The PDK used here is IHP SG13G2 with a modified .lib file: the timing, capacitance and power values were changed, while the .lef, .gds and wire RC files are unchanged. All results below are for the modified .lib, and differ from what the original PDK gives.

==> src/rtl/mips_debug_step_ctrl_if.sv <==
// Signal bundle between the debug step controller, its command/frame byte streams and MIPS_DLX.
// master = controller side, slave = environment (command source, frame sink, core).
interface mips_debug_step_ctrl_if #(
  parameter int CNT_W = 16
);
  logic [7:0]       cmd_data;
  logic             cmd_valid;
  logic             cmd_ready;
  logic             mips_enable;
  logic [9:0]       debug_signal;
  logic             zero;
  logic             prog_done;
  logic [7:0]       tx_data;
  logic             tx_valid;
  logic             tx_ready;
  logic [CNT_W-1:0] cycle_count;

  modport master (
    input  cmd_data, cmd_valid, debug_signal, zero, prog_done, tx_ready,
    output cmd_ready, mips_enable, tx_data, tx_valid, cycle_count
  );

  modport slave (
    output cmd_data, cmd_valid, debug_signal, zero, prog_done, tx_ready,
    input  cmd_ready, mips_enable, tx_data, tx_valid, cycle_count
  );
endinterface

==> src/rtl/mips_debug_step_ctrl.sv <==
// Run / single-step / halt controller in front of MIPS_DLX; sends a 4-byte state frame after each stop.
// Optional breakpoint command ('b', hi, lo) is compiled in when DBG_BREAKPOINT_EN is defined.
module mips_debug_step_ctrl #(
  parameter int         CNT_W    = 16,
  parameter logic [7:0] CMD_RUN  = 8'h63,
  parameter logic [7:0] CMD_STEP = 8'h73,
  parameter logic [7:0] CMD_HALT = 8'h68,
  parameter logic [7:0] CMD_DUMP = 8'h64,
  parameter logic [7:0] CMD_CLR  = 8'h72
) (
  input  logic                  i_clock,
  input  logic                  i_reset_n,
  mips_debug_step_ctrl_if.master bus
);

`ifdef DBG_BREAKPOINT_EN
  localparam logic [7:0] CMD_BP = 8'h62;
  typedef enum logic [2:0] {
    S_IDLE, S_RUN, S_STEP, S_CAPTURE, S_SEND, S_BP_HI, S_BP_LO
  } state_t;
`else
  typedef enum logic [2:0] {
    S_IDLE, S_RUN, S_STEP, S_CAPTURE, S_SEND
  } state_t;
`endif

  state_t           r_state;
  logic             r_enable;
  logic             r_cmd_ready;
  logic             r_tx_valid;
  logic [7:0]       r_tx_data;
  logic [1:0]       r_idx;
  logic [26:0]      r_snap;
  logic [CNT_W-1:0] r_count;

  logic             w_accept;
  logic             w_halt;
  logic             w_bp_hit;
  logic [26:0]      w_snap;

  // Snapshot layout: {count[15:0], zero, debug[9:0]}
  function automatic logic [7:0] frame_byte(input logic [26:0] snap, input logic [1:0] idx);
    case (idx)
      2'd0:    frame_byte = snap[26:19];
      2'd1:    frame_byte = snap[18:11];
      2'd2:    frame_byte = {snap[10], 5'b0, snap[9:8]};
      default: frame_byte = snap[7:0];
    endcase
  endfunction

  assign w_accept = bus.cmd_valid & bus.cmd_ready;
  assign w_halt   = w_accept && (bus.cmd_data == CMD_HALT);
  assign w_snap   = {r_count[15:0], bus.zero, bus.debug_signal};

`ifdef DBG_BREAKPOINT_EN
  logic [9:0] r_bp;
  logic       r_bp_armed;
  assign w_bp_hit = r_bp_armed && (bus.debug_signal == r_bp);
`else
  assign w_bp_hit = 1'b0;
`endif

  // Held-off while reset is asserted so no byte is consumed in the reset cycle
  assign bus.cmd_ready   = r_cmd_ready & i_reset_n;
  assign bus.mips_enable = r_enable;
  assign bus.tx_valid    = r_tx_valid;
  assign bus.tx_data     = r_tx_data;
  assign bus.cycle_count = r_count;

  always_ff @(posedge i_clock) begin
    if (!i_reset_n) begin
      r_state     <= S_IDLE;
      r_enable    <= 1'b0;
      r_cmd_ready <= 1'b1;
      r_tx_valid  <= 1'b0;
      r_tx_data   <= '0;
      r_idx       <= '0;
      r_snap      <= '0;
      r_count     <= '0;
`ifdef DBG_BREAKPOINT_EN
      r_bp        <= '0;
      r_bp_armed  <= 1'b0;
`endif
    end else begin
      if (r_enable) r_count <= r_count + 1'b1;

      case (r_state)
        S_IDLE: begin
          if (w_accept) begin
            if (bus.cmd_data == CMD_RUN) begin
              r_state  <= S_RUN;
              r_enable <= 1'b1;
            end else if (bus.cmd_data == CMD_STEP) begin
              r_state     <= S_STEP;
              r_enable    <= 1'b1;
              r_cmd_ready <= 1'b0;
            end else if (bus.cmd_data == CMD_DUMP) begin
              r_state     <= S_CAPTURE;
              r_cmd_ready <= 1'b0;
            end else if (bus.cmd_data == CMD_CLR) begin
              r_count <= '0;
`ifdef DBG_BREAKPOINT_EN
            end else if (bus.cmd_data == CMD_BP) begin
              r_state <= S_BP_HI;
`endif
            end
          end
        end

        S_RUN: begin
          if (w_halt || bus.prog_done || w_bp_hit) begin
            r_state     <= S_CAPTURE;
            r_enable    <= 1'b0;
            r_cmd_ready <= 1'b0;
          end
        end

        S_STEP: begin
          r_state  <= S_CAPTURE;
          r_enable <= 1'b0;
        end

        S_CAPTURE: begin
          r_snap     <= w_snap;
          r_tx_data  <= frame_byte(w_snap, 2'd0);
          r_tx_valid <= 1'b1;
          r_idx      <= 2'd0;
          r_state    <= S_SEND;
        end

        S_SEND: begin
          if (bus.tx_ready) begin
            if (r_idx == 2'd3) begin
              r_state     <= S_IDLE;
              r_tx_valid  <= 1'b0;
              r_cmd_ready <= 1'b1;
            end else begin
              r_idx     <= r_idx + 2'd1;
              r_tx_data <= frame_byte(r_snap, r_idx + 2'd1);
            end
          end
        end

`ifdef DBG_BREAKPOINT_EN
        S_BP_HI: begin
          if (w_accept) begin
            r_bp[9:8] <= bus.cmd_data[1:0];
            r_state   <= S_BP_LO;
          end
        end

        S_BP_LO: begin
          if (w_accept) begin
            r_bp[7:0]  <= bus.cmd_data;
            r_bp_armed <= 1'b1;
            r_state    <= S_IDLE;
          end
        end
`endif

        default: r_state <= S_IDLE;
      endcase
    end
  end

endmodule

==> src/flat_wrapper.sv <==
// flat-port wrapper written by rule: the top's interface ports become plain ports
module mips_debug_step_ctrl_flat 
#(
  parameter int         CNT_W    = 16,
  parameter logic [7:0] CMD_RUN  = 8'h63,
  parameter logic [7:0] CMD_STEP = 8'h73,
  parameter logic [7:0] CMD_HALT = 8'h68,
  parameter logic [7:0] CMD_DUMP = 8'h64,
  parameter logic [7:0] CMD_CLR  = 8'h72
)
  (i_clock, i_reset_n, bus_cmd_data, bus_cmd_valid, bus_debug_signal, bus_zero, bus_prog_done, bus_tx_ready, bus_cmd_ready, bus_mips_enable, bus_tx_data, bus_tx_valid, bus_cycle_count);
  mips_debug_step_ctrl_if #(.CNT_W(CNT_W)) bus_i ();
  input  logic i_clock;
  input  logic i_reset_n;
  input wire logic [$bits(bus_i.cmd_data)-1:0] bus_cmd_data;
  input wire logic [$bits(bus_i.cmd_valid)-1:0] bus_cmd_valid;
  input wire logic [$bits(bus_i.debug_signal)-1:0] bus_debug_signal;
  input wire logic [$bits(bus_i.zero)-1:0] bus_zero;
  input wire logic [$bits(bus_i.prog_done)-1:0] bus_prog_done;
  input wire logic [$bits(bus_i.tx_ready)-1:0] bus_tx_ready;
  output wire logic [$bits(bus_i.cmd_ready)-1:0] bus_cmd_ready;
  output wire logic [$bits(bus_i.mips_enable)-1:0] bus_mips_enable;
  output wire logic [$bits(bus_i.tx_data)-1:0] bus_tx_data;
  output wire logic [$bits(bus_i.tx_valid)-1:0] bus_tx_valid;
  output wire logic [$bits(bus_i.cycle_count)-1:0] bus_cycle_count;
  assign bus_i.cmd_data = bus_cmd_data;
  assign bus_i.cmd_valid = bus_cmd_valid;
  assign bus_i.debug_signal = bus_debug_signal;
  assign bus_i.zero = bus_zero;
  assign bus_i.prog_done = bus_prog_done;
  assign bus_i.tx_ready = bus_tx_ready;
  assign bus_cmd_ready = bus_i.cmd_ready;
  assign bus_mips_enable = bus_i.mips_enable;
  assign bus_tx_data = bus_i.tx_data;
  assign bus_tx_valid = bus_i.tx_valid;
  assign bus_cycle_count = bus_i.cycle_count;
  mips_debug_step_ctrl #(.CNT_W(CNT_W), .CMD_RUN(CMD_RUN), .CMD_STEP(CMD_STEP), .CMD_HALT(CMD_HALT), .CMD_DUMP(CMD_DUMP), .CMD_CLR(CMD_CLR)) u_core (.i_clock(i_clock), .i_reset_n(i_reset_n), .bus(bus_i));
endmodule
==> config.mk <==
export PLATFORM = ihp-sg13g2
export DESIGN_NAME = mips_debug_step_ctrl_flat
export DESIGN_NICKNAME = d
export VERILOG_FILES = /design/src/rtl/mips_debug_step_ctrl_if.sv /design/src/rtl/mips_debug_step_ctrl.sv /design/src/flat_wrapper.sv
export SDC_FILE = /design/constraint.sdc
export NUM_CORES = 1
export LEC_CHECK = 0
export BUFFER_PORTS_ARGS = -buffer_cell sg13g2_buf_2
export CAP_MARGIN = 15
export CORE_MARGIN = 25
export CORE_UTILIZATION = 55
export DETAILED_ROUTE_END_ITERATION = 12
export HOLD_SLACK_MARGIN = 0.06
export LIB_FILES = /design/modified/sg13g2_stdcell_typ_1p20V_25C.lib
export PLACE_DENSITY = 0.84
export SKIP_LAST_GASP = 1
export SLEW_MARGIN = 0
export SYNTH_ARGS = -nofsm -noshare
export SYNTH_HDL_FRONTEND = slang
export SYNTH_SLANG_ARGS = --single-unit
==> constraint.sdc <==
create_clock -name i_clock -period 1.6 [get_ports i_clock]
set_input_delay 0.32 -clock i_clock [delete_from_list [all_inputs] [get_ports i_clock]]
set_output_delay 0.32 -clock i_clock [all_outputs]
set_load 0.05 [all_outputs]
==> ihp-sg13g2_excerpts/config.mk <==
# From ihp-sg13g2/config.mk (excerpt)
# The design's config.mk overrides what is set with ?=.
export DONT_USE_CELLS += \
sg13g2_lgcp_1 \
sg13g2_sighold \
sg13g2_slgcp_1 \
sg13g2_dfrbp_2
export MIN_ROUTING_LAYER    ?= Metal2
export MAX_ROUTING_LAYER    ?= Metal5
==> ihp-sg13g2_excerpts/tech.lef <==
# From ihp-sg13g2/lef/sg13g2_tech.lef (excerpt)
LAYER Metal1
  TYPE ROUTING ;
  DIRECTION HORIZONTAL ;
  PITCH 0.42 ;
  WIDTH 0.16 ;
END Metal1
LAYER Metal2
  TYPE ROUTING ;
  DIRECTION VERTICAL ;
  PITCH 0.48 ;
  WIDTH 0.20 ;
END Metal2
LAYER Metal3
  TYPE ROUTING ;
  DIRECTION HORIZONTAL ;
  PITCH 0.42 ;
  WIDTH 0.20 ;
END Metal3
LAYER Metal4
  TYPE ROUTING ;
  DIRECTION VERTICAL ;
  PITCH 0.48 ;
  WIDTH 0.20 ;
END Metal4
LAYER Metal5
  TYPE ROUTING ;
  DIRECTION HORIZONTAL ;
  PITCH 0.42 ;
  WIDTH 0.20 ;
END Metal5
# From ihp-sg13g2/lef/sg13g2_stdcell.lef (excerpt)
SITE CoreSite
  CLASS CORE ;
  SIZE 0.48 BY 3.78 ;
END CoreSite
==> ihp-sg13g2_excerpts/setRC.tcl <==
# From ihp-sg13g2/setRC.tcl (excerpt)
# kohm/um and pF/um, for estimates until the routed wires are extracted.
set_layer_rc -layer Metal2 -resistance 2.53519E-03 -capacitance 1.69121E-04
set_layer_rc -layer Metal3 -resistance 1.54329E-03 -capacitance 1.82832E-04
set_layer_rc -layer Metal4 -resistance 6.31424E-04 -capacitance 1.66454E-04
set_layer_rc -layer Metal5 -resistance 6.84051E-04 -capacitance 8.57431E-05
set_wire_rc -signal -resistance 2.07259E-03 -capacitance 1.73072E-04
set_wire_rc -clock -resistance 2.48603E-03 -capacitance 1.44812E-04
==> ihp-sg13g2_excerpts/modified/cells.lib <==
/* Modified .lib (not the original IHP SG13G2 values) */
/* Excerpt of the modified library that the flow read. Cells: for some kinds of gate, the type with
   the most total area after synthesis of run 1. It also covers part of the worst setup path after
   synthesis of run 1. Delay tables are given for some arcs of that path, cut to the rows and
   columns near its slews and loads. Of an arc's conditions, only those that set its delay on the
   path are kept. The other tables are samples, cut to their first index points. Other cells,
   attributes and tables are omitted. */
/* /design/modified/sg13g2_stdcell_typ_1p20V_25C.lib (modified) */
library (sg13g2_stdcell_typ_1p20V_25C) {
  delay_model : table_lookup;
  capacitive_load_unit (1,pf);
  leakage_power_unit : "1pW";
  time_unit : "1ns";
  voltage_unit : "1V";
  nom_voltage : 1.2;
  power_lut_template (POWER_7x7ds1) {
    variable_1 : input_transition_time;
    variable_2 : total_output_net_capacitance;
  }
  lu_table_template (TIMING_DELAY_7x7ds1) {
    variable_1 : input_net_transition;
    variable_2 : total_output_net_capacitance;
  }
  power_lut_template (passive_POWER_7x1ds1) {
    variable_1 : input_transition_time;
  }
  cell (sg13g2_a21oi_1) {
    area : 9.072;
    cell_leakage_power : 89.2921;
    pin (Y) {
      direction : "output";
      function : "!((A1*A2)+B1)";
      max_capacitance : 0.3;
      timing () {
        related_pin : "A1";
        timing_sense : negative_unate;
        timing_type : combinational;
        cell_rise (TIMING_DELAY_7x7ds1) {
          index_1 ("0.0186, 0.0966, 0.174");
          index_2 ("0.001, 0.0234");
          values ( \
            "0.0469102, 0.178703", \
            "0.0726478, 0.211162", \
            "0.0867366, 0.238452" \
          );
        }
      }
      internal_power () {
        related_pin : "B1";
        rise_power (POWER_7x7ds1) {
          index_1 ("0.0186, 0.0966, 0.174");
          index_2 ("0.001, 0.0234");
          values ( \
            "0.00271188, 0.00325296", \
            "0.00264, 0.00295201", \
            "0.00282622, 0.00285944" \
          );
        }
      }
    }
    pin (A1) {
      direction : "input";
      capacitance : 0.00322489;
    }
    pin (A2) {
      direction : "input";
      capacitance : 0.00326295;
    }
    pin (B1) {
      direction : "input";
      capacitance : 0.00307977;
    }
  }
  cell (sg13g2_and2_1) {
    area : 9.072;
    cell_leakage_power : 147.243;
    pin (X) {
      direction : "output";
      function : "(A*B)";
      max_capacitance : 0.3;
    }
    pin (A) {
      direction : "input";
      capacitance : 0.00282224;
    }
    pin (B) {
      direction : "input";
      capacitance : 0.00281509;
    }
  }
  cell (sg13g2_and4_2) {
    area : 16.3296;
    pin (X) {
      direction : "output";
      function : "(A*B*C*D)";
      max_capacitance : 0.6;
      timing () {
        related_pin : "B";
        timing_sense : positive_unate;
        timing_type : combinational;
        cell_rise (TIMING_DELAY_7x7ds1) {
          index_1 ("0.174, 0.3294");
          index_2 ("0.001, 0.0468");
          values ( \
            "0.257799, 0.379492", \
            "0.309402, 0.434868" \
          );
        }
      }
    }
    pin (A) {
      direction : "input";
      capacitance : 0.00263477;
    }
    pin (B) {
      direction : "input";
      capacitance : 0.00276676;
    }
    pin (C) {
      direction : "input";
      capacitance : 0.00276433;
    }
    pin (D) {
      direction : "input";
      capacitance : 0.00277178;
    }
  }
  cell (sg13g2_buf_1) {
    area : 7.2576;
    cell_leakage_power : 76.1187;
    pin (X) {
      direction : "output";
      function : "A";
      max_capacitance : 0.3;
    }
    pin (A) {
      direction : "input";
      capacitance : 0.00235393;
    }
  }
  cell (sg13g2_buf_8) {
    area : 23.5872;
    pin (X) {
      direction : "output";
      function : "A";
      max_capacitance : 2.4;
      timing () {
        related_pin : "A";
        timing_sense : positive_unate;
        timing_type : combinational;
        cell_rise (TIMING_DELAY_7x7ds1) {
          index_1 ("0.0186, 0.0966");
          index_2 ("0.001, 0.1872");
          values ( \
            "0.0525182, 0.120988", \
            "0.0880578, 0.157633" \
          );
        }
      }
    }
    pin (A) {
      direction : "input";
      capacitance : 0.00890841;
    }
  }
  cell (sg13g2_dfrbpq_1) {
    area : 48.9888;
    cell_leakage_power : 428.833;
    pin (Q) {
      direction : "output";
      function : "IQ";
      max_capacitance : 0.3;
      timing () {
        related_pin : "CLK";
        timing_sense : non_unate;
        timing_type : rising_edge;
        cell_rise (TIMING_DELAY_7x7ds1) {
          index_1 ("0.0186, 0.0966");
          index_2 ("0.039, 0.0648, 0.108, 0.18");
          values ( \
            "0.219844, 0.279496, 0.378716, 0.544033", \
            "0.251601, 0.310956, 0.410242, 0.575664" \
          );
        }
      }
    }
    pin (CLK) {
      direction : "input";
      capacitance : 0.00276968;
      internal_power () {
        rise_power (passive_POWER_7x1ds1) {
          index_1 ("0.0186, 0.0966, 0.174");
          values ( \
            "0.0193319, 0.0186559, 0.0187021" \
          );
        }
      }
    }
    pin (D) {
      direction : "input";
      capacitance : 0.00141962;
    }
    pin (RESET_B) {
      direction : "input";
      capacitance : 0.00508666;
    }
    ff (IQ,IQN) {
      clear : "RESET_B'";
      clocked_on : "CLK";
      next_state : "D";
    }
  }
  cell (sg13g2_inv_1) {
    area : 5.4432;
    cell_leakage_power : 35.9118;
    pin (Y) {
      direction : "output";
      function : "!(A)";
      max_capacitance : 0.3;
      timing () {
        related_pin : "A";
        timing_sense : negative_unate;
        timing_type : combinational;
        cell_rise (TIMING_DELAY_7x7ds1) {
          index_1 ("0.0186, 0.0966");
          index_2 ("0.001, 0.0234");
          values ( \
            "0.0230325, 0.0950845", \
            "0.0446134, 0.142664" \
          );
        }
      }
    }
    pin (A) {
      direction : "input";
      capacitance : 0.00407178;
    }
  }
  cell (sg13g2_mux2_1) {
    area : 18.144;
    cell_leakage_power : 177.364;
    pin (X) {
      direction : "output";
      function : "(!S*A0)+(S*A1)";
      max_capacitance : 0.3;
      timing () {
        related_pin : "A0";
        timing_sense : positive_unate;
        timing_type : combinational;
        cell_rise (TIMING_DELAY_7x7ds1) {
          index_1 ("0.0186, 0.0966, 0.174");
          index_2 ("0.001, 0.0234, 0.039");
          values ( \
            "0.0777625, 0.147273, 0.190965", \
            "0.112718, 0.182556, 0.226343", \
            "0.136505, 0.207222, 0.25115" \
          );
        }
      }
    }
    pin (A0) {
      direction : "input";
      capacitance : 0.00328105;
    }
    pin (A1) {
      direction : "input";
      capacitance : 0.00340384;
    }
    pin (S) {
      direction : "input";
      capacitance : 0.00595937;
    }
  }
  cell (sg13g2_nand2_1) {
    area : 7.2576;
    cell_leakage_power : 60.1217;
    pin (Y) {
      direction : "output";
      function : "!(A*B)";
      max_capacitance : 0.3;
      internal_power () {
        related_pin : "B";
        rise_power (POWER_7x7ds1) {
          index_1 ("0.0186, 0.0966, 0.174");
          index_2 ("0.001, 0.0234");
          values ( \
            "0.00283886, 0.00305358", \
            "0.00261685, 0.00285547", \
            "0.00278616, 0.00276572" \
          );
        }
      }
    }
    pin (A) {
      direction : "input";
      capacitance : 0.00409802;
    }
    pin (B) {
      direction : "input";
      capacitance : 0.00422893;
    }
  }
  cell (sg13g2_nand4_1) {
    area : 10.8864;
    pin (Y) {
      direction : "output";
      function : "!(A*B*C*D)";
      max_capacitance : 0.3;
      timing () {
        related_pin : "D";
        timing_sense : negative_unate;
        timing_type : combinational;
        cell_fall (TIMING_DELAY_7x7ds1) {
          index_1 ("0.0186, 0.0966, 0.174");
          index_2 ("0.001, 0.0234, 0.039");
          values ( \
            "0.111161, 0.349593, 0.513808", \
            "0.145784, 0.38858, 0.553279", \
            "0.16951, 0.420004, 0.585425" \
          );
        }
      }
    }
    pin (A) {
      direction : "input";
      capacitance : 0.00407686;
    }
    pin (B) {
      direction : "input";
      capacitance : 0.00427468;
    }
    pin (C) {
      direction : "input";
      capacitance : 0.00430128;
    }
    pin (D) {
      direction : "input";
      capacitance : 0.00425906;
    }
  }
  cell (sg13g2_nor2_1) {
    area : 7.2576;
    cell_leakage_power : 82.0943;
    pin (Y) {
      direction : "output";
      function : "!(A+B)";
      max_capacitance : 0.3;
      timing () {
        related_pin : "B";
        timing_sense : negative_unate;
        timing_type : combinational;
        cell_rise (TIMING_DELAY_7x7ds1) {
          index_1 ("0.0186, 0.0966");
          index_2 ("0.001, 0.0234");
          values ( \
            "0.0290638, 0.137665", \
            "0.047821, 0.166614" \
          );
        }
      }
    }
    pin (A) {
      direction : "input";
      capacitance : 0.00425695;
    }
    pin (B) {
      direction : "input";
      capacitance : 0.00408668;
    }
  }
  cell (sg13g2_o21ai_1) {
    area : 9.072;
    cell_leakage_power : 105.111;
    pin (Y) {
      direction : "output";
      function : "!((A1+A2)*B1)";
      max_capacitance : 0.3;
      timing () {
        related_pin : "A1";
        timing_sense : negative_unate;
        timing_type : combinational;
        cell_rise (TIMING_DELAY_7x7ds1) {
          index_1 ("0.0186, 0.0966, 0.174");
          index_2 ("0.001, 0.0234");
          values ( \
            "0.0561469, 0.187847", \
            "0.0800926, 0.215067", \
            "0.0956626, 0.238363" \
          );
        }
      }
    }
    pin (A1) {
      direction : "input";
      capacitance : 0.00387728;
    }
    pin (A2) {
      direction : "input";
      capacitance : 0.00384169;
    }
    pin (B1) {
      direction : "input";
      capacitance : 0.00369107;
    }
  }
  cell (sg13g2_or2_1) {
    area : 9.072;
    cell_leakage_power : 80.4265;
    pin (X) {
      direction : "output";
      function : "(A+B)";
      max_capacitance : 0.3;
      timing () {
        related_pin : "A";
        timing_sense : positive_unate;
        timing_type : combinational;
        cell_rise (TIMING_DELAY_7x7ds1) {
          index_1 ("0.0186, 0.0966");
          index_2 ("0.001, 0.0234");
          values ( \
            "0.0496027, 0.10766", \
            "0.0823068, 0.140825" \
          );
        }
      }
    }
    pin (A) {
      direction : "input";
      capacitance : 0.00241938;
    }
    pin (B) {
      direction : "input";
      capacitance : 0.00225118;
    }
  }
  cell (sg13g2_tiehi) {
    area : 7.2576;
    cell_leakage_power : 34.259;
    pin (L_HI) {
      direction : "output";
      function : "1";
    }
  }
  cell (sg13g2_xor2_1) {
    area : 14.5152;
    cell_leakage_power : 103.498;
    pin (X) {
      direction : "output";
      function : "(A^B)";
      max_capacitance : 0.3;
      timing () {
        related_pin : "B";
        timing_sense : positive_unate;
        timing_type : combinational;
        when : "!A";
        cell_fall (TIMING_DELAY_7x7ds1) {
          index_1 ("0.0966, 0.174, 0.3294");
          index_2 ("0.001, 0.0234");
          values ( \
            "0.135735, 0.211186", \
            "0.161454, 0.238803", \
            "0.197916, 0.279041" \
          );
        }
      }
    }
    pin (A) {
      direction : "input";
      capacitance : 0.00873281;
    }
    pin (B) {
      direction : "input";
      capacitance : 0.00780613;
    }
  }
}
(results with the modified .lib)
* Word-level counts from Yosys, hierarchy flattened
Index checks and enable logic that the tools add are counted.
Word-level totals: register bits 59
Operators by class: reductions and logical operators 12, multiplexer cells 37, $add $sub $neg 2, eq/ne operators 21, bitwise operators 2
Operators by type and width (count):
- $mux 16 | 7
- $eq 8x7->1 const B | 5
- $pmux 8 s3 | 1
- $mux 3 | 7
- $add 16x1->16 const B | 1
- $mux 8 | 2
- $pmux 8 s2 | 1
- $pmux 3 s5 | 1
- $mux 1 | 12
- $reduce_and 7->1 | 1
- $eq 3x2->1 const B | 2
- $ne 2x1->1 const B | 3
- $ne 2x2->1 const B | 3
- $ne 3x1->1 const B | 2
- $pmux 1 s3 | 2
- $reduce_and 3->1 | 2
- $reduce_bool 3->1 | 2
- $reduce_and 5->1 | 1
- $eq 2x2->1 const B | 2
- $mux 2 | 2
- $ne 4x1->1 const B | 1
- $pmux 2 s2 | 1
- $reduce_and 4->1 | 1
- $eq 3x1->1 const B | 1
- 10 further kinds | 11

* Longest topological paths before layout
Gate-level depths: netlist of run 1.
depth in word-level cells 8, gate-level depth with buffers 8, gate-level depth less buffers 5

* Worst setup path before layout of run 1
Ideal clock, no wire load.
kind register -> register, from register u_core.r_count[0], in the netlist u_core.bus.cycle_count[0], to register u_core.r_count[9], in the netlist u_core.bus.cycle_count[9], period minus slack after synthesis 1.483 ns, required time 1.499 ns, setup slack 0.117 ns, cell stages (with the launch flop) 7, buffers on the path 1, library setup time 0.101 ns, arrival 1.382 ns, cell sequence dfrbpq_1 and4_2 and4_1 buf_8 nand4_1 xor2_1 nor2_1
On the way: word-level cells in the longest chain between the ends 8
RTL lines:
- start: declaration | line mips_debug_step_ctrl.sv:34 | logic [CNT_W-1:0] r_count;
- start signal: assignment | line mips_debug_step_ctrl.sv:85 | if (r_enable) r_count <= r_count + 1'b1;
- $add 16x1->16 (*) | line mips_debug_step_ctrl.sv:85
- $mux 16 (*) | line mips_debug_step_ctrl.sv:85
- $mux 16 | line mips_debug_step_ctrl.sv:100 | end else if (bus.cmd_data == CMD_CLR) begin
- $mux 16 | line mips_debug_step_ctrl.sv:97 | end else if (bus.cmd_data == CMD_DUMP) begin
- $mux 16 | line mips_debug_step_ctrl.sv:93 | end else if (bus.cmd_data == CMD_STEP) begin
- $mux 16 | line mips_debug_step_ctrl.sv:90 | if (bus.cmd_data == CMD_RUN) begin
- $mux 16 | line mips_debug_step_ctrl.sv:89 | if (w_accept) begin
- $mux 16 (*) | line mips_debug_step_ctrl.sv:87 | case (r_state)
Mark *: on every way between the ends. The rest lies on a longest branch, timed or not. A chain may end at the register's enable or synchronous reset.

* Final worst setup path of run 1
from register u_core.r_count[2], in the netlist u_core.bus.cycle_count[2], to register u_core.r_count[11], in the netlist u_core.bus.cycle_count[11]
The elaborated chain is that of the path after synthesis.

* Use of the excerpt's cells after synthesis of run 1
Instances and area:
- dfrbpq_1 | count 59, total area 2890.3 sq um
- nand2_1 | count 66, total area 479.0 sq um
- a21oi_1 | count 44, total area 399.2 sq um
- nor2_1 | count 32, total area 232.2 sq um
- xor2_1 | count 13, total area 188.7 sq um
- mux2_1 | count 7, total area 127.0 sq um
- buf_1 | count 14, total area 101.6 sq um
- o21ai_1 | count 11, total area 99.8 sq um
- and2_1 | count 9, total area 81.6 sq um
- buf_8 | count 2, total area 47.2 sq um
- inv_1 | count 6, total area 32.7 sq um
- nand4_1 | count 3, total area 32.7 sq um
- or2_1 | count 3, total area 27.2 sq um
- and4_2 | count 1, total area 16.3 sq um
- tiehi | count 1, total area 7.3 sq um
- types not in the excerpt (15) | count 51, total area 654.7 sq um
- total | count 322, total area 5417.5 sq um

* Worst setup path after synthesis of run 1, arc by arc
Ideal clock, no wire load.
Launch: kind register -> register, launch clock arrival 0.0000 ns
Arc by arc:
- dfrbpq_1 | pins CLK -> Q, transitions rise -> rise, input transition 0.0000 ns, load capacitance 0.0736 pF, cell delay 0.2921 ns, output arrival 0.2921 ns
- and4_2 | pins B -> X, transitions rise -> rise, input transition 0.2524 ns, load capacitance 0.0194 pF, cell delay 0.3335 ns, output arrival 0.6256 ns
- and4_1 | pins D -> X, transitions rise -> rise, input transition 0.0962 ns, load capacitance 0.0091 pF, cell delay 0.2389 ns, output arrival 0.8645 ns
- buf_8 | pins A -> X, transitions rise -> rise, input transition 0.0808 ns, load capacitance 0.0471 pF, cell delay 0.0980 ns, output arrival 0.9625 ns
- nand4_1 | pins D -> Y, transitions rise -> fall, input transition 0.0368 ns, load capacitance 0.0077 pF, cell delay 0.1907 ns, output arrival 1.1531 ns
- xor2_1 | pins B -> X, transitions fall -> fall, input transition 0.2085 ns, load capacitance 0.0040 pF, cell delay 0.1800 ns, output arrival 1.3331 ns
- nor2_1 | pins B -> Y, transitions fall -> rise, input transition 0.0924 ns, load capacitance 0.0014 pF, cell delay 0.0490 ns, output arrival 1.3820 ns
End of the path: arrival 1.3820 ns, required time 1.4992 ns, setup slack 0.1171 ns

(results with the modified .lib)
==> impl_metrics.csv, run 1 <==
group,metric,value,unit
outcome,status,"complete, but fails checks",
outcome,failed_checks,"fanout limit",
cells_and_area,finalNetCount,485,
power_and_ir_drop,cellLeakagePower,128,nW
floorplan,num_tap_cells,0,
cells_and_area,diodes,0,
routing,routed_wl_per_cell,24.0,um
routing,routed.top_layer,"Metal5",
global_routing,grt_antenna_before_repair,0,
cells_and_area,syn2layout_area_growth,25.5,%
cts,cts_buffers,17,
power_and_ir_drop,maximum_vdd_drop,5.59,mV
worst_setup_path,required,1.81,ns
cts,clock_tree.buffer_depth,2,
power_and_ir_drop,powerDensity,738,nW/um^2
synth,avgSynthCellArea,16.8,um^2
cells_and_area,layout_common_cells,"sg13g2_nand2_1 (66), sg13g2_dfrbpq_1 (59), sg13g2_tiehi (59), sg13g2_buf_2 (57), sg13g2_a21oi_1 (44)",
routing,routed_via_density,5.67,
placed_design,buffer_ports.inserted,50,
global_routing,grt_pass1_wl,17300,um
timing,timing_hold_violations_final,0,
timing,maxSlewViolCount,0,
timing,max_freq,668,MHz
placed_design,dp.cells,442,
cts,cts_tree,"built",
global_routing,grt_overflow_total,0,
placed_design,gp_routability_congestion,0.533,
timing,max_fanout_violation_count,1,
cts,cts.root.buffer_cell,"sg13g2_buf_4",
floorplan,die-area,22300,um^2
timing,final_min_period_over_clock_period,0.936,
timing,worst-slew-pin-transition,0.335,ns
routing,drt_first_pass_iters,4,
cts,hold_buffers,0,
cells_and_area,finalNonFillerCells,464,
synth,synth_seq_area_share,0.534,
worst_setup_path,r2r-start,"u_core.bus.cycle_count[2]$_SDFF_PN0_",
cts,post-cts-setup-buffers,0,
floorplan,chipHeight,149,um
cts,cts_htree_levels,4,
synth,synth.lib_cells_used.distinct,30,
global_routing,gr-usage-all-layers,0.0714,
timing,fin_setup_tns,0,ns
worst_setup_path,timing.critical_path.fanout_max,7,
worst_setup_path,crit_start,"u_core.bus.cycle_count[2]$_SDFF_PN0_",
routing,wl_metal4,580,um
synth,post_synth_instance_area,5420,um^2
routing,finalWirelength,11100,um
worst_setup_path,arrival,1.71,ns
floorplan,design.core.area,9300,um^2
worst_setup_path,timing.critical_path.to_type,"register",
flow_run,drv_cap,0,
worst_hold_path,worst_hold_startpoint,"bus_debug_signal[9]",
timing,fin_skew,0.00475,ns
routing,route.detailed.drc,0,
worst_setup_path,worstSetupPathType,"reg -> reg",
worst_setup_path,start_kind,"register",
cts,clk_pin_slew_worst_paths,0.03,ns
synth,synth-warning-count,1,
floorplan,floorplan.rows,25,
synth,synth-seq-cells,59,
timing,rsz_0062_raised_after_global_routing,"false",
global_routing,largest_net_degree_at_the_start_of_global_routing,17,
routing,dr_total_vias,2632,
routing,drt-metal2-wl,6090,um
routing,drtIter0Drc,200,
cells_and_area,layout_commonest_cell,"sg13g2_nand2_1",
global_routing,first_global_vias,2642,
timing,timing.max_slew.rel_slack,0.866,
synth,synthesis.instances,322,
timing,finalSetupViolCount,0,
floorplan,initial_utilization,0.583,
routing,routed-wl-metal3,4440,um
worst_hold_path,hp-class,"in -> reg",
cts,clock_latency,0.31,ns
cells_and_area,drive_above_1_share,0.170,
placed_design,detailed_place_hpwl,8470,um
timing,timing.final.crit_period,1.50,ns
floorplan,ios,51,
cts,cts.sink_count,59,
floorplan,floorplan.die.width,149,um
routing,antenna_violating_nets_post_route,0,
registers in the layout, indices dropped and copies added (netlist names):
register,cells
u_core.r_idx,2
u_core.bus.mips_enable,1
u_core.bus.tx_data,8
u_core.bus.tx_valid,1
u_core.r_state,3
u_core.r_snap,27
u_core.bus.cycle_count,16
u_core.r_cmd_ready,1
power breakdown:
part	internal, mW	switching, mW	total, mW
combinational	0.0360	0.0561	0.0922
sequential	3.49	0.000381	3.49
clock	1.00	0.431	1.43
per-layer routing:
layer	GRT usage	vias to the layer above
Metal5	0	-
Metal1	-	1368
Metal4	0.00251	5
Metal2	0.194	1150
Metal3	0.100	109
what timing repair did:
action,CTS,global route
gates resized for setup,0,1
hold endpoints to repair,0,0
setup endpoints to repair,0,1
area by class of cell:
type,instances,area [um^2]
fillers,424,2500
multi-input cells,236,2300
repair buffers,82,704
flip-flops and latches,59,2890
tie cells,59,428
clock buffers,22,437
inverters,6,32.7
final timing paths:
check	end	slack, ns	cells after the start
worst min-delay path	u_core.r_snap[9]$_SDFFE_PN0P_	0.19	3
worst max-delay path	u_core.bus.cycle_count[11]$_SDFF_PN0_	0.10	6
worst max register to register	u_core.bus.cycle_count[11]$_SDFF_PN0_	0.10	6
worst min register to register	u_core.bus.tx_data[2]$_SDFFE_PN0P_	0.28	2
stage by stage:
| step | setup WS, ns | hold WS (ns) | area [um^2] | util | total power, mW |
|---|---|---|---|---|---|
| after floorplan | 0.117 | 0.262 | 5840 | - | 3.57 |
| after CTS | 0.0758 | 0.174 | 6790 | 0.731 | 5.04 |
| after global routing | 0.0177 | 0.167 | 6800 | 0.731 | 5.11 |
| after global placement | 0.161 | 0.257 | 6360 | 0.684 | 3.61 |
| final | 0.103 | 0.186 | 6800 | 0.731 | 5.02 |
| after detailed placement | 0.0916 | 0.279 | 6360 | 0.684 | 3.61 |
cells by family after synthesis:
| logic type | after synthesis | synth area share |
|---|---|---|
| mux | 10 | 0.0445 |
| buf+inv | 26 | 0.0402 |
| compound gates | 64 | 0.111 |
| xor+xnor | 16 | 0.0429 |
| other cells | 1 | 0.00134 |
| simple gates | 146 | 0.226 |
| flops | 59 | 0.534 |
synthesized netlist by cell type, drive strengths merged:
library cell | number | area (um^2)
nand3 | 8 | 72.6
or3 | 2 | 25.4
a221oi | 1 | 14.5
xnor2 | 3 | 43.5
buf | 20 | 185
and3 | 1 | 12.7
a21o | 1 | 12.7
xor2 | 13 | 189
o21ai | 11 | 99.8
nand2b | 2 | 18.1
nor2 | 32 | 232
a22oi | 7 | 75.9
nand3b | 9 | 114
dfrbpq | 59 | 2890
and2 | 9 | 81.6
mux2 | 7 | 127
inv | 6 | 32.7
and4 | 4 | 59.9
nor3 | 3 | 27.2
or2 | 3 | 27.2
nand4 | 3 | 32.7
nor4 | 3 | 32.7
tiehi | 1 | 7.26
mux4 | 3 | 114
a21oi | 44 | 399
nand2 | 67 | 490
critical path, stage by stage, from the launching register on:
cell	delay (ns)
sg13g2_dfrbpq_1	0.20
sg13g2_and4_2	0.30
sg13g2_and4_2	0.33
sg13g2_buf_1	0.15
sg13g2_nand3_1	0.19
sg13g2_xor2_1	0.17
sg13g2_nor2_1	0.05
No activity file was read; power rests on OpenSTA's default activity.
==> run 2: changes to the inputs <==
Settings changed: CORE_MARGIN 25 to 18, GPL_TIMING_DRIVEN set to 0.
(results with the modified .lib)
==> impl_metrics.csv, run 2 (same netlist as run 1, synthesis figures left out) <==
group,metric,value,unit
routing,routed_wl_per_cell,23.7,um
cts,clock_tree.buffer_depth,2,
power_and_ir_drop,cellLeakagePower,141,nW
timing,timing.max_slew.rel_slack,0.884,
global_routing,grt_pass1_wl,17800,um
power_and_ir_drop,maximum_vdd_drop,9.48,mV
worst_setup_path,critical_path.n_buffers_inverters,2,
worst_setup_path,timing.critical_path.to_type,"register",
timing,max_fanout_violation_count,1,
routing,dr_total_vias,2658,
worst_setup_path,required,1.81,ns
floorplan,num_tap_cells,0,
floorplan,chipHeight,135,um
placed_design,detailed_place_hpwl,8450,um
cells_and_area,largest_register_ff_count,27,
floorplan,initial_utilization,0.558,
floorplan,floorplan.die.width,135,um
worst_hold_path,min_path_cells,3,
floorplan,floorplan.rows,26,
global_routing,first_global_vias,2741,
worst_setup_path,max_stage_delay,0.26,ns
cts,cts_htree_levels,4,
floorplan,ios,51,
cts,cts_tree,"built",
cts,clk_pin_slew_worst_paths,0.03,ns
cells_and_area,diodes,0,
worst_setup_path,cp_cell_sequence,"and4_2, and4_1, buf_8, buf_2, nand4_1, xor2_1, nor2_1",
placed_design,placement.setup.worst_slack,-0.0795,ns
cells_and_area,finalNonFillerCells,471,
worst_setup_path,arrival,1.72,ns
placed_design,buffer_ports.inserted,49,
cts,cts.root.buffer_cell,"sg13g2_buf_4",
worst_setup_path,start_kind,"register",
worst_setup_path,timing.critical_path.fanout_max,8,
timing,max_freq,663,MHz
cells_and_area,layout_commonest_cell,"sg13g2_nand2_1",
timing,final_min_period_over_clock_period,0.942,
floorplan,die-area,18300,um^2
placed_design,gp_routability_congestion,0.498,
power_and_ir_drop,powerDensity,728,nW/um^2
cts,clock_latency,0.31,ns
worst_setup_path,path_delay_family,"simple AND/OR/NAND/NOR gates",
worst_setup_path,ff2ff_path_depth,7,
cts,cts.sink_count,59,
worst_setup_path,critical_path_cell_count,7,
global_routing,largest_net_degree_at_the_start_of_global_routing,17,
global_routing,grt_antenna_before_repair,0,
worst_setup_path,worstSetupPathType,"reg -> reg",
routing,finalWirelength,11200,um
power_and_ir_drop,design_power_total,5.02,mW
cells_and_area,drive_above_1_share,0.185,
timing,timing.final.crit_period,1.51,ns
cells_and_area,finalNetCount,492,
routing,drt_first_pass_iters,4,
timing,worst-slew-pin-transition,0.292,ns
flow_run,drv_cap,0,
routing,route.detailed.drc,0,
timing,fin_setup_tns,0,ns
timing,maxSlewViolCount,0,
floorplan,design.core.area,9720,um^2
timing,final.setup.worst_slack,0.0927,ns
timing,fin_skew,0.00287,ns
cells_and_area,registers.top_by_ff_count,"u_core.r_snap",
cts,hold_buffers,0,
routing,drtIter0Drc,191,
worst_setup_path,cp_slowest_cell,"sg13g2_and4_2",
global_routing,grt_overflow_total,0,
timing,timing_hold_violations_final,0,
worst_hold_path,hp-class,"in -> reg",
cts,cts_buffers,17,
global_routing,gr-usage-all-layers,0.0898,
cells_and_area,syn2layout_area_growth,27.2,%
placed_design,dp.cells,446,
routing,antenna_violating_nets_post_route,0,
cells_and_area,layout_common_cells,"sg13g2_nand2_1 (65), sg13g2_buf_2 (63), sg13g2_dfrbpq_1 (59), sg13g2_tiehi (59), sg13g2_a21oi_1 (44)",
routing,routed_via_density,5.64,
timing,finalSetupViolCount,0,
outcome,failed_checks,"fanout limit",
cells_and_area,postLayoutCoreUtil,0.709,
outcome,status,"complete, but fails checks",
[run 2: layout make-up]
cell class | instances | area [um^2]
sequential | 59 | 2890
fill | 454 | 2830
multi-input combinational | 236 | 2310
timing repair buffer | 69 | 606
clock buffer | 22 | 437
tie | 59 | 428
buffer | 20 | 185
inverter | 6 | 32.7
[run 2: report_power, final]
group	switching, mW	total, mW	internal (mW)
registers	0.00133	3.49	3.49
logic	0.0564	0.0926	0.0361
clock network	0.428	1.43	1.00
total	0.485	5.02	4.53
[run 2: worst register-to-register path, stage delays in order, from the launching register on]
cell and delay, ns:
sg13g2_dfrbpq_1 0.23, sg13g2_and4_2 0.26, sg13g2_and4_1 0.23, sg13g2_buf_8 0.09
sg13g2_buf_2 0.13, sg13g2_nand4_1 0.23, sg13g2_xor2_1 0.18, sg13g2_nor2_1 0.06
[run 2: path summary, 6_finish.rpt]
kind                                        from                              endpoint  slack [ns]
max          u_core.bus.mips_enable$_SDFFE_PN0P_  u_core.bus.cycle_count[9]$_SDFF_PN0_        0.09
min                                     bus_zero        u_core.r_snap[10]$_SDFFE_PN0P_        0.18
max reg2reg  u_core.bus.mips_enable$_SDFFE_PN0P_  u_core.bus.cycle_count[9]$_SDFF_PN0_        0.09
min reg2reg     u_core.bus.tx_valid$_SDFFE_PN0P_      u_core.bus.tx_valid$_SDFFE_PN0P_        0.26
[run 2: what timing repair did]
action,4_1_cts,5_1_grt
gates resized for setup,3,6
pin swaps,1,2
setup buffers,0,3
endpoints found under the setup margin,9,31
[run 2: metrics by stage]
step | hold slack (ns) | cell area [um^2]
6_report | 0.184 | 6890
5_1_grt | 0.149 | 6890
3_5_place_dp | 0.262 | 6410
2_1_floorplan | 0.262 | 5840
4_1_cts | 0.172 | 6850
3_3_place_gp | 0.256 | 6280
[run 2: routing by layer]
metal / vias to the layer above / track usage / wire [um] / part of all wire
Metal5: - / 0 / 57 / 0.0051
Metal4: 8 / 0.00547 / 839 / 0.075
Metal3: 105 / 0.128 / 4280 / 0.38
Metal2: 1161 / 0.240 / 6010 / 0.54
Metal1: 1384 / - / - / -
==> run 3: changes to the inputs <==
Settings changed: RECOVER_POWER set to 50.
(results with the modified .lib)
==> impl_metrics.csv, run 3 (same netlist as run 1, synthesis figures left out) <==
group,metric,value,unit
worst_setup_path,r2r_slack,0.08,ns
cells_and_area,finalNetCount,492,
cells_and_area,syn2layout_area_growth,26.6,%
power_and_ir_drop,p_int,4.53,mW
power_and_ir_drop,design_power_total,5.02,mW
worst_setup_path,timing.critical_path.to_type,"register",
worst_setup_path,required,1.82,ns
routing,route.detailed.drc,0,
timing,timing.max_slew.rel_slack,0.882,
global_routing,gr-usage-all-layers,0.0898,
placed_design,gp_routability_congestion,0.498,
power_and_ir_drop,power_frac_clock,0.286,
floorplan,floorplan.rows,26,
cts,clk_pin_slew_worst_paths,0.03,ns
worst_hold_path,worst_hold_startpoint,"bus_zero",
global_routing,grt_overflow_total,0,
worst_setup_path,worstSetupPathType,"reg -> reg",
cts,clock_tree.buffer_depth,2,
worst_setup_path,start_kind,"register",
timing,max_freq,659,MHz
placed_design,placed_cell_area,6410,um^2
worst_hold_path,min_path_cells,3,
timing,timing_hold_violations_final,0,
worst_setup_path,ff2ff_path_depth,7,
routing,dr_total_vias,2647,
power_and_ir_drop,p_seq_frac,0.696,
routing,antenna_violating_nets_post_route,0,
floorplan,num_tap_cells,0,
floorplan,chipHeight,135,um
cts,cts_tree,"built",
outcome,status,"complete, but fails checks",
power_and_ir_drop,switching_power,0.489,mW
cells_and_area,drive_above_1_share,0.144,
routing,finalWirelength,11200,um
placed_design,detailed_place_hpwl,8450,um
cells_and_area,layout_commonest_cell,"sg13g2_nand2_1",
power_and_ir_drop,maximum_vdd_drop,9.77,mV
timing,final_min_period_over_clock_period,0.949,
worst_setup_path,r2r-start,"u_core.bus.mips_enable$_SDFFE_PN0P_",
worst_setup_path,cp_cell_sequence,"and4_2, and4_1, buf_8, buf_2, nand4_1, xor2_1, nor2_1",
power_and_ir_drop,share_comb_of_total_power,0.019,
cells_and_area,diodes,0,
power_and_ir_drop,switching_share,0.0974,
timing,timing.final.crit_period,1.52,ns
routing,wl_metal4,701,um
placed_design,buffer_ports.inserted,49,
cells_and_area,total_non_filler_cell_area_in_the_finished_layout,6860,um^2
global_routing,grt_antenna_before_repair,0,
worst_setup_path,max_stage_delay,0.26,ns
cells_and_area,largest_register_ff_count,27,
floorplan,ios,51,
timing,fin_skew,0.00554,ns
routing,routed_via_density,5.62,
worst_setup_path,timing.critical_path.fanout_max,8,
timing,maxSlewViolCount,0,
routing,routed-wl-metal3,4350,um
routing,drt_first_pass_iters,4,
routing,routed_wl_per_cell,23.9,um
worst_setup_path,path_delay_family,"simple AND/OR/NAND/NOR gates",
cts,clock_latency,0.31,ns
cts,cts_htree_levels,4,
worst_setup_path,critical_path.n_buffers_inverters,2,
floorplan,design.core.area,9720,um^2
floorplan,die-area,18300,um^2
timing,worst-slew-pin-transition,0.296,ns
flow_run,drv_cap,0,
cts,hold_buffers,0,
cells_and_area,registers.top_by_ff_count,"u_core.r_snap",
routing,drt-metal2-wl,6170,um
worst_setup_path,cp_slowest_cell,"sg13g2_and4_2",
timing,finalSetupViolCount,0,
cts,cts.sink_count,59,
worst_setup_path,arrival,1.73,ns
timing,max_fanout_violation_count,1,
outcome,failed_checks,"fanout limit",
power_and_ir_drop,powerDensity,732,nW/um^2
power_and_ir_drop,cellLeakagePower,140,nW
cells_and_area,layout_common_cells,"sg13g2_nand2_1 (65), sg13g2_dfrbpq_1 (59), sg13g2_tiehi (59), sg13g2_buf_1 (47)",
floorplan,initial_utilization,0.558,
worst_hold_path,worst_hold_path.endpoint,"u_core.r_snap[10]$_SDFFE_PN0P_",
cts,cts.root.buffer_cell,"sg13g2_buf_4",
worst_setup_path,worst_r2r_endpoint,"u_core.bus.cycle_count[9]$_SDFF_PN0_",
global_routing,largest_net_degree_at_the_start_of_global_routing,17,
global_routing,first_global_vias,2741,
worst_hold_path,hp-class,"in -> reg",
global_routing,grt_pass1_wl,17800,um
floorplan,floorplan.die.width,135,um
cts,cts_buffers,17,
routing,drtIter0Drc,200,
## run 3: timing repair
item	CTS	global route
setup buffers	0	3
gates resized for setup	3	6
endpoints found under the hold margin	0	0
setup endpoints to repair	9	31
pin swaps	1	2
## run 3: worst max path at each step
stage	start	to	slack [ns]	cells after the start
finish	u_core.bus.mips_enable$_SDFFE_PN0P_	u_core.bus.cycle_count[9]$_SDFF_PN0_	0.08	7
global placement	i_reset_n	u_core.bus.cycle_count[5]$_SDFF_PN0_	0.12	7
CTS	u_core.r_state[0]$_SDFFE_PN0P_	u_core.r_snap[18]$_SDFFE_PN0P_	0.02	9
global route	u_core.r_state[0]$_SDFFE_PN0P_	u_core.r_snap[18]$_SDFFE_PN0P_	-0.02	9
detailed placement	u_core.bus.cycle_count[0]$_SDFF_PN0_	u_core.bus.cycle_count[9]$_SDFF_PN0_	-0.08	7
floorplan	u_core.bus.cycle_count[0]$_SDFF_PN0_	u_core.bus.cycle_count[9]$_SDFF_PN0_	0.12	6
## run 3: layout make-up
| type | instances | area (um^2) |
|---|---|---|
| multi-input combinational | 236 | 2310 |
| timing repair buffer | 69 | 572 |
| clock buffer | 22 | 437 |
| inverter | 6 | 32.7 |
| buffer | 20 | 185 |
| fill | 466 | 2860 |
| sequential | 59 | 2890 |
| tie | 59 | 428 |
## run 3: power groups by stage
stage / sequential [mW] / clock [mW] / combinational, mW
2_1_floorplan: 3.52 / 0 / 0.0485
3_3_place_gp: 3.52 / 0 / 0.0836
3_5_place_dp: 3.52 / 0 / 0.0893
4_1_cts: 3.49 / 1.45 / 0.0896
5_1_grt: 3.49 / 1.53 / 0.103
6_report: 3.49 / 1.44 / 0.0929
## run 3: layer usage
layer / track usage / part of all wire / vias to the layer above
Metal1: - / - / 1385
Metal2: 0.240 / 0.55 / 1164
Metal3: 0.128 / 0.39 / 91
Metal4: 0.00547 / 0.062 / 7
Metal5: 0 / 0.0024 / -
## run 3: worst reg2reg max path, stage by stage (launching register included)
cell             delay [ns]
sg13g2_dfrbpq_1        0.23
sg13g2_and4_2          0.26
sg13g2_and4_1          0.23
sg13g2_buf_8           0.09
sg13g2_buf_2           0.13
sg13g2_nand4_1         0.23
sg13g2_xor2_1          0.19
sg13g2_nor2_1          0.06
## run 3: stage by stage
| stage | worst slack (ns) | util | instances | hold slack [ns] | TNS, ns |
|---|---|---|---|---|---|
| global route | -0.0225 | 0.706 | 471 | 0.149 | -0.0225 |
| detailed placement | -0.0795 | 0.659 | 446 | 0.262 | -0.507 |
| CTS | 0.0229 | 0.705 | 468 | 0.172 | 0 |
| global placement | 0.120 | 0.647 | 429 | 0.256 | 0 |
| finish | 0.0814 | 0.706 | 471 | 0.182 | 0 |
| floorplan | 0.117 | - | 380 | 0.262 | 0 |
